## src/rtl/rec_seq_pkg.sv

```systemverilog
// Shared types and header helpers for the recording sequencer.
// Optional channel-skip build: define REC_CH_SKIP_EN.
package rec_seq_pkg;

    typedef enum logic [1:0] {
        ST_INIT = 2'd0,
        ST_IDLE = 2'd1,
        ST_RUN  = 2'd2
    } state_e;

    localparam logic HDR_START = 1'b1;

    // Header is {start, imp_en, ch_idx, discharge}
    function automatic int hdr_w(input int ch_w);
        return ch_w + 3;
    endfunction

endpackage

```

## src/rtl/rec_next_ch.sv

```systemverilog
// Wrapping ascending search for the next enabled channel after the current one.
// Only built when REC_CH_SKIP_EN is defined.
`ifdef REC_CH_SKIP_EN
module rec_next_ch #(
    parameter int NUM_CH = 32,
    localparam int CH_W = $clog2(NUM_CH)
) (
    input  logic [NUM_CH-1:0] en_i,
    input  logic [CH_W-1:0]   cur_i,
    output logic [CH_W-1:0]   next_o,
    output logic              valid_o
);

    // Offset NUM_CH wraps back onto cur_i, so a lone enabled channel selects itself
    always_comb begin
        logic [CH_W-1:0] idx_v;
        next_o  = cur_i;
        valid_o = 1'b0;
        for (int k = 1; k <= NUM_CH; k++) begin
            idx_v = cur_i + CH_W'(k);
            if (!valid_o && en_i[idx_v]) begin
                valid_o = 1'b1;
                next_o  = idx_v;
            end else begin
                valid_o = valid_o;
            end
        end
    end

endmodule
`endif

```

## src/rtl/rec_seq_ctrl.sv

```systemverilog
// Recording sequencer: channel slot timing, per-group header serialiser and discharge pulse.
// Define REC_CH_SKIP_EN to skip channels that are disabled in every group.
module rec_seq_ctrl
    import rec_seq_pkg::*;
#(
    parameter int NUM_CH     = 32,
    parameter int NUM_ADC    = 2,
    parameter int NUM_STIM   = 8,
    parameter int SLOT_LEN   = 34,
    parameter int SAMPLE_LEN = 16,
    parameter int INIT_DLY   = 31,
    parameter int PW_W       = 20,
    localparam int CH_W = $clog2(NUM_CH)
) (
    input  logic                      clk_i,
    input  logic                      reset_i,
    input  logic                      rec_en_i,
    input  logic [NUM_ADC*NUM_CH-1:0] ch_en_i,
    input  logic [NUM_ADC*NUM_CH-1:0] imp_en_i,
    input  logic [NUM_STIM-1:0]       stim_mask_i,
    input  logic [PW_W-1:0]           pw_discharge_i,
    input  logic [NUM_ADC-1:0]        adc_res_i,
    output logic                      adc_en_o,
    output logic                      sample_out_o,
    output logic [NUM_ADC-1:0]        rec_data_o,
    output logic [CH_W-1:0]           ch_idx_o,
    output logic                      frame_o,
    output logic                      discharge_o
);

    localparam int HW      = hdr_w(CH_W);
    localparam int SLOT_CW = $clog2(SLOT_LEN);
    localparam int INIT_CW = (INIT_DLY > 1) ? $clog2(INIT_DLY) : 1;

    state_e                         state_q, state_d;
    logic [INIT_CW-1:0]             init_cnt_q, init_cnt_d;
    logic [SLOT_CW-1:0]             slot_cnt_q, slot_cnt_d;
    logic [CH_W-1:0]                ch_idx_q, ch_idx_d, adv_idx_s;
    logic [NUM_ADC-1:0][HW-1:0]     hdr_q, hdr_d;
    logic [NUM_ADC-1:0]             hdr_bit_q, hdr_bit_d, sel_q, sel_d, grp_act_s;
    logic [NUM_ADC-1:0][NUM_CH-1:0] ch_en_grp_s, imp_grp_s;
    logic                           adc_en_q, adc_en_d;
    logic [PW_W-1:0]                fcnt_q, fcnt_d, fcnt_inc_s;
    logic                           stim_or_q, stim_fall_s;
    logic [1:0]                     tail_q, tail_d;
    logic [NUM_ADC*NUM_CH-1:0]      ch_en_q;
    logic                           add_q, add_d;
    logic                           dis_q, dis_d;
    logic                           run_s, wrap_s, frame_s;

    assign ch_en_grp_s  = ch_en_i;
    assign imp_grp_s    = imp_en_i;
    assign run_s        = (state_q == ST_RUN);
    assign wrap_s       = run_s && (slot_cnt_q == SLOT_CW'(SLOT_LEN - 1));
    assign sample_out_o = run_s && (slot_cnt_q < SLOT_CW'(SAMPLE_LEN));
    assign stim_fall_s  = stim_or_q & ~(|stim_mask_i);
    assign fcnt_inc_s   = (fcnt_q == pw_discharge_i) ? {PW_W{1'b0}} : fcnt_q + PW_W'(1);

`ifdef REC_CH_SKIP_EN
    logic [NUM_CH-1:0] en_any_s;
    logic [CH_W-1:0]   nxt_s;
    logic              nxt_vld_s;

    // Channel is a candidate if any group has it enabled
    always_comb begin
        en_any_s = {NUM_CH{1'b0}};
        for (int g = 0; g < NUM_ADC; g++) begin
            en_any_s = en_any_s | ch_en_grp_s[g];
        end
    end

    rec_next_ch #(.NUM_CH(NUM_CH)) u_next_ch (
        .en_i    (en_any_s),
        .cur_i   (ch_idx_q),
        .next_o  (nxt_s),
        .valid_o (nxt_vld_s)
    );

    assign adv_idx_s = nxt_vld_s ? nxt_s : ch_idx_q;
    assign frame_s   = wrap_s && nxt_vld_s && (nxt_s <= ch_idx_q);
`else
    assign adv_idx_s = ch_idx_q + CH_W'(1);
    assign frame_s   = wrap_s && (ch_idx_q == CH_W'(NUM_CH - 1));
`endif

    // Group activity for the channel currently being slotted
    always_comb begin
        for (int g = 0; g < NUM_ADC; g++) begin
            grp_act_s[g] = ch_en_grp_s[g][ch_idx_q];
        end
    end

    // Sequencer state, slot timing and per-group header shifters
    always_comb begin
        state_d    = state_q;
        init_cnt_d = init_cnt_q;
        slot_cnt_d = slot_cnt_q;
        ch_idx_d   = ch_idx_q;
        hdr_d      = hdr_q;
        sel_d      = sel_q;
        adc_en_d   = 1'b0;
        add_d      = 1'b0;
        for (int g = 0; g < NUM_ADC; g++) begin
            hdr_bit_d[g] = hdr_q[g][HW-1];
        end
        case (state_q)
            ST_INIT: begin
                if (init_cnt_q == INIT_CW'(INIT_DLY - 1)) begin
                    state_d    = ST_IDLE;
                    init_cnt_d = {INIT_CW{1'b0}};
                end else begin
                    init_cnt_d = init_cnt_q + INIT_CW'(1);
                end
            end
            ST_IDLE: begin
                slot_cnt_d = {SLOT_CW{1'b0}};
                ch_idx_d   = {CH_W{1'b0}};
                hdr_d      = {(NUM_ADC*HW){1'b0}};
                sel_d      = {NUM_ADC{1'b0}};
                if (rec_en_i) begin
                    state_d = ST_RUN;
                end else begin
                    state_d = ST_IDLE;
                end
            end
            ST_RUN: begin
                if (!rec_en_i) begin
                    state_d    = ST_IDLE;
                    slot_cnt_d = {SLOT_CW{1'b0}};
                    ch_idx_d   = {CH_W{1'b0}};
                    hdr_d      = {(NUM_ADC*HW){1'b0}};
                    sel_d      = {NUM_ADC{1'b0}};
                end else begin
                    if (wrap_s) begin
                        slot_cnt_d = {SLOT_CW{1'b0}};
                        ch_idx_d   = adv_idx_s;
                    end else begin
                        slot_cnt_d = slot_cnt_q + SLOT_CW'(1);
                    end
                    adc_en_d = (slot_cnt_q <= SLOT_CW'(SAMPLE_LEN)) && (|grp_act_s);
                    add_d    = |(ch_en_i & ~ch_en_q);
                    // Inactive groups keep the header path selected with an all-zero header
                    for (int g = 0; g < NUM_ADC; g++) begin
                        sel_d[g] = sample_out_o || !grp_act_s[g];
                        if (slot_cnt_q == {SLOT_CW{1'b0}}) begin
                            hdr_d[g] = grp_act_s[g] ?
                                {HDR_START, imp_grp_s[g][ch_idx_q], ch_idx_q, dis_q} : {HW{1'b0}};
                        end else if (slot_cnt_q <= SLOT_CW'(HW)) begin
                            hdr_d[g] = {hdr_q[g][HW-2:0], 1'b0};
                        end else begin
                            hdr_d[g] = hdr_q[g];
                        end
                    end
                end
            end
            default: begin
                state_d    = ST_INIT;
                init_cnt_d = {INIT_CW{1'b0}};
            end
        endcase
    end

    // Frame counter preset so the first frame of a recording discharges
    always_comb begin
        if (!run_s) begin
            fcnt_d = pw_discharge_i - PW_W'(1);
        end else if (frame_s) begin
            fcnt_d = fcnt_inc_s;
        end else begin
            fcnt_d = fcnt_q;
        end
        tail_d = {tail_q[0], stim_fall_s};
        dis_d  = (frame_s && (fcnt_inc_s == pw_discharge_i)) || tail_q[1] || add_q;
    end

    // State and output registers
    always_ff @(posedge clk_i or posedge reset_i) begin
        if (reset_i) begin
            state_q    <= ST_INIT;
            init_cnt_q <= {INIT_CW{1'b0}};
            slot_cnt_q <= {SLOT_CW{1'b0}};
            ch_idx_q   <= {CH_W{1'b0}};
            hdr_q      <= {(NUM_ADC*HW){1'b0}};
            hdr_bit_q  <= {NUM_ADC{1'b0}};
            sel_q      <= {NUM_ADC{1'b0}};
            adc_en_q   <= 1'b0;
            fcnt_q     <= {PW_W{1'b0}};
            stim_or_q  <= 1'b0;
            tail_q     <= 2'b00;
            ch_en_q    <= {(NUM_ADC*NUM_CH){1'b0}};
            add_q      <= 1'b0;
            dis_q      <= 1'b0;
        end else begin
            state_q    <= state_d;
            init_cnt_q <= init_cnt_d;
            slot_cnt_q <= slot_cnt_d;
            ch_idx_q   <= ch_idx_d;
            hdr_q      <= hdr_d;
            hdr_bit_q  <= hdr_bit_d;
            sel_q      <= sel_d;
            adc_en_q   <= adc_en_d;
            fcnt_q     <= fcnt_d;
            stim_or_q  <= |stim_mask_i;
            tail_q     <= tail_d;
            ch_en_q    <= ch_en_i;
            add_q      <= add_d;
            dis_q      <= dis_d;
        end
    end

    // Data lines idle high outside a recording
    always_comb begin
        for (int g = 0; g < NUM_ADC; g++) begin
            rec_data_o[g] = run_s ? (sel_q[g] ? hdr_bit_q[g] : adc_res_i[g]) : 1'b1;
        end
    end

    assign adc_en_o    = adc_en_q;
    assign ch_idx_o    = ch_idx_q;
    assign frame_o     = frame_s;
    assign discharge_o = dis_q;

endmodule

```

## config.mk

```make
export PLATFORM = ihp-sg13g2
export DESIGN_NAME = rec_seq_ctrl
export DESIGN_NICKNAME = d
export VERILOG_FILES = /design/src/rtl/rec_seq_pkg.sv /design/src/rtl/rec_next_ch.sv /design/src/rtl/rec_seq_ctrl.sv
export SDC_FILE = /design/constraint.sdc
export NUM_CORES = 1
export LEC_CHECK = 0
export BUFFER_PORTS_ARGS = -buffer_cell sg13g2_buf_2
export CORE_MARGIN = 20
export CORE_UTILIZATION = 30
export DETAILED_ROUTE_END_ITERATION = 16
export GPL_ROUTABILITY_DRIVEN = 1
export GPL_TIMING_DRIVEN = 0
export PLACE_DENSITY = 0.5
export SYNTH_ARGS = -nofsm -noshare
export SYNTH_HDL_FRONTEND = slang
export SYNTH_SLANG_ARGS = --single-unit
```

## constraint.sdc

```tcl
create_clock -name clk_i -period 5.95 [get_ports clk_i]
set_input_delay 0.595 -clock clk_i [delete_from_list [all_inputs] [get_ports clk_i]]
set_output_delay 0.595 -clock clk_i [all_outputs]
set_load 0.05 [all_outputs]
```

==> impl_metrics.py <==
metrics = {
    "global_routing": {
        "grt_antenna_before_repair": 0,
        "maximum_number_of_pins_on_one_net_before_global_route_repair": 17,
        "global_route_wire_length_before_repair_mm": 57.7,
        "overflow": 0,
        "grt_usage_pct": 7.39,
        "grt_pass1_vias": 7861,
    },
    "final_layout": {
        "number_of_diodes_added_for_antenna_fixing": 0,
        "syn_to_final_growth_pct": 22.5,
        "finish.utilization_pct": 37.4,
        "final_common_cell": "sg13g2_buf_2",
        "nFillCells": 3120,
        "regArea_sq_mm": 0.00627,
        "finalNetCount": 1297,
        "mostFrequentLayoutCells": "sg13g2_buf_2, sg13g2_dfrbpq_1, sg13g2_buf_1",
        "layout-drive-gt1-share_pct": 23.4,
        "multiInputGateArea_sq_mm": 0.00699,
    },
    "floorplan": {
        "rows": 58,
        "coreArea_sq_mm": 0.0487,
        "chipWidth_um": 263,
        "nWellTaps": 0,
        "design.portCount": 172,
        "floorplan.initialDensity_pct": 30.5,
        "die_height_um": 263,
        "die_area_sq_mm": 0.0689,
    },
    "clocking": {
        "cts-buffers-inserted": 49,
        "max-clock-path-buffers": 3,
        "cts_repair_resize_count": 0,
        "h-tree-depth": 5,
        "clkLatencyLatePin_ns": 0.38,
        "cts_num_sinks": 128,
        "ctsRootBufferMaster": "sg13g2_buf_8",
        "worst_setup_hold_path_clk_slew_ns": 0.02,
        "ctsHoldBuffers": 0,
        "post-cts-setup-buffer-count": 0,
        "cts_tree": "done",
    },
    "yosys": {
        "yosys.cell_types.count": 41,
        "synth_seq_cells": 128,
        "post_synth.cell_area_avg_sq_um": 17.1,
        "yosysSeqAreaShare_pct": 42.2,
        "synthesis.instances": 870,
        "yosysWarnings": 1,
        "mappedNetlistNets": 1031,
        "synthesis.area_sq_mm": 0.0149,
    },
    "timing": {
        "setup-tns-final_ns": 0,
        "tightest_slew_ns": 0.463,
        "grt_setup_unrepaired": "false",
        "final-setup-viol-count": 0,
        "timing.final.crit_share_pct": 54.1,
        "finalWorstPathRequiredPeriod_ns": 3.22,
        "max-slew-margin-rel_pct": 81.5,
        "timing.final.ws_setup_ns": 2.73,
        "maximum_achievable_frequency_mhz": 311,
        "timing_max_transition_violations_final": 0,
        "finalHoldViolCount": 0,
        "finClkSkew_ns": 0.0199,
        "fanout_violations": 1,
    },
    "worst_setup_path": {
        "setup.worst_path.class": "register to output port",
        "worst-r2r-cell-count": 16,
        "endpoint": "frame_o",
        "crit-reg2reg-launch": "ch_idx_o[0]",
        "end_kind": "output port",
        "required_ns": 5.36,
        "worstReg2RegEnd": "fcnt_q[17]",
        "cp-startpoint": "ch_idx_o[0]",
        "setup_slack_of_the_worst_register_to_register_path_ns": 2.94,
        "slowest_stage": "sg13g2_buf_1",
        "critical_path.top_delay_family": "buffers and inverters",
        "crit_path_max_fanout": 8,
        "critical_path.n_buffers_inverters": 9,
        "crit_path_cell_trace": "buf_2 -> buf_4 -> buf_1 -> and2_1 -> buf_2 -> nand4_1 -> buf_4 -> buf_1 -> inv_4 -> buf_1 -> buf_2",
        "crit_cells": 11,
        "timing.critical_path.slowest_cell_delay_ns": 0.37,
        "cp.arrival_ns": 2.62,
        "critical_path.startpoint_type": "register",
    },
    "detailed_routing": {
        "post_drt_wl_per_cell_um": 34.0,
        "ant_nets": 0,
        "route.detailed.vias_per_inst": 6.39,
        "routed-via-count": 7247,
        "detail_route.drc_violations": 0,
        "drt_pass1_iterations": 4,
        "drt_wl_total_mm": 38.6,
        "drtIter0Drc": 310,
    },
    "pwr": {
        "p_per_area_mw_per_mm2": 175,
        "power.ir.vdd_worst_v": 0.00243,
        "power_leakage_nw": 2020,
    },
    "job": {
        "maxCapViolations": 0,
    },
    "place": {
        "finalWeightedCongestion": 0.586,
        "detailedPlacementHpwl_mm": 30.9,
        "port-buffer-count": 151,
        "preCtsSetupSlack_ns": 2.91,
    },
    "outcome": {
        "failed_checks": "max-fanout violations",
        "outcome": "finished with violations",
    },
    "worst_hold_path": {
        "min_path_type": "register to register",
    },
}
==> metrics by stage <==
step	instance area, sq um	total power, mW	hold WS [ns]	instances
final	18200	3.19	0.191	1134
after global routing	18200	3.34	0.201	1134
after CTS	18200	3.21	0.193	1134
after detailed placement	16700	2.06	0.186	1085
after global placement	16200	2.04	0.185	1021
after floorplan	14900	1.85	0.184	870
==> state kept, by name, indices dropped and copies added (netlist names) <==
name         cells
stim_or_q        1
slot_cnt_q       6
state_q          2
hdr_bit_d        2
discharge_o      1
hdr_q           14
ch_idx_o         5
ch_en_q         64
adc_en_o         1
init_cnt_q       5
fcnt_q          20
sel_q            2
add_q            1
tail_q           2
hdr_bit_q        2
==> worst min-delay path by stage <==
stage               cells past startpoint        end  startpoint  slack (ns)
floorplan                               0  tail_q[1]   tail_q[0]        0.18
global placement                        0  tail_q[1]   tail_q[0]        0.19
detailed placement                      0  tail_q[1]   tail_q[0]        0.19
CTS                                     0  tail_q[1]   tail_q[0]        0.19
global route                            0  tail_q[1]   tail_q[0]        0.20
finish                                  0  tail_q[1]   tail_q[0]        0.19
==> report_power, final <==
| group | internal, mW | switching [mW] | total [mW] |
|---|---|---|---|
| registers | 1.30 | 0.0388 | 1.34 |
| clock network | 0.796 | 0.336 | 1.13 |
| logic | 0.311 | 0.405 | 0.716 |
==> synth_stat cells (all sizes together) <==
cell,n,area [sq um]
a21o,10,127
a21oi,31,281
a221oi,10,145
a22oi,63,683
and2,16,145
and3,8,102
and4,5,74.4
buf,88,1120
dfrbpq,128,6270
inv,88,484
mux2,20,367
mux4,36,1370
nand2,51,370
nand2b,10,102
nand3,22,200
nand3b,6,76.2
nand4,21,229
nor2,48,352
nor2b,20,185
nor3,19,194
nor4,22,316
o21ai,78,708
or2,10,92.5
or3,2,25.4
or4,2,30.8
xnor2,21,305
xor2,35,508
==> layout make-up <==
| class | count | share of cell area [%] |
|---|---|---|
| flip-flops and latches | 128 | 34.5 |
| inverters | 88 | 2.66 |
| clock buffers | 49 | 8.26 |
| plain buffers | 88 | 6.13 |
| repair buffers | 215 | 10.1 |
| multi-input cells | 566 | 38.4 |
==> metal layers <==
| metal | track usage [%] | wire length [um] |
|---|---|---|
| Metal5 | 0 | 15 |
| Metal3 | 12.1 | 17300 |
| Metal4 | 0 | 807 |
| Metal2 | 18.0 | 20400 |
==> cells by family after synthesis <==
logic type / share of synthesized area (%)
AND/OR/NAND/NOR: 16.8
AO/OA/AOI/OAI: 13.1
buffers and inverters: 10.8
flip-flops: 42.2
XOR/XNOR: 5.47
multiplexers: 11.7
Note: power is estimated with default switching activity, not from simulation.
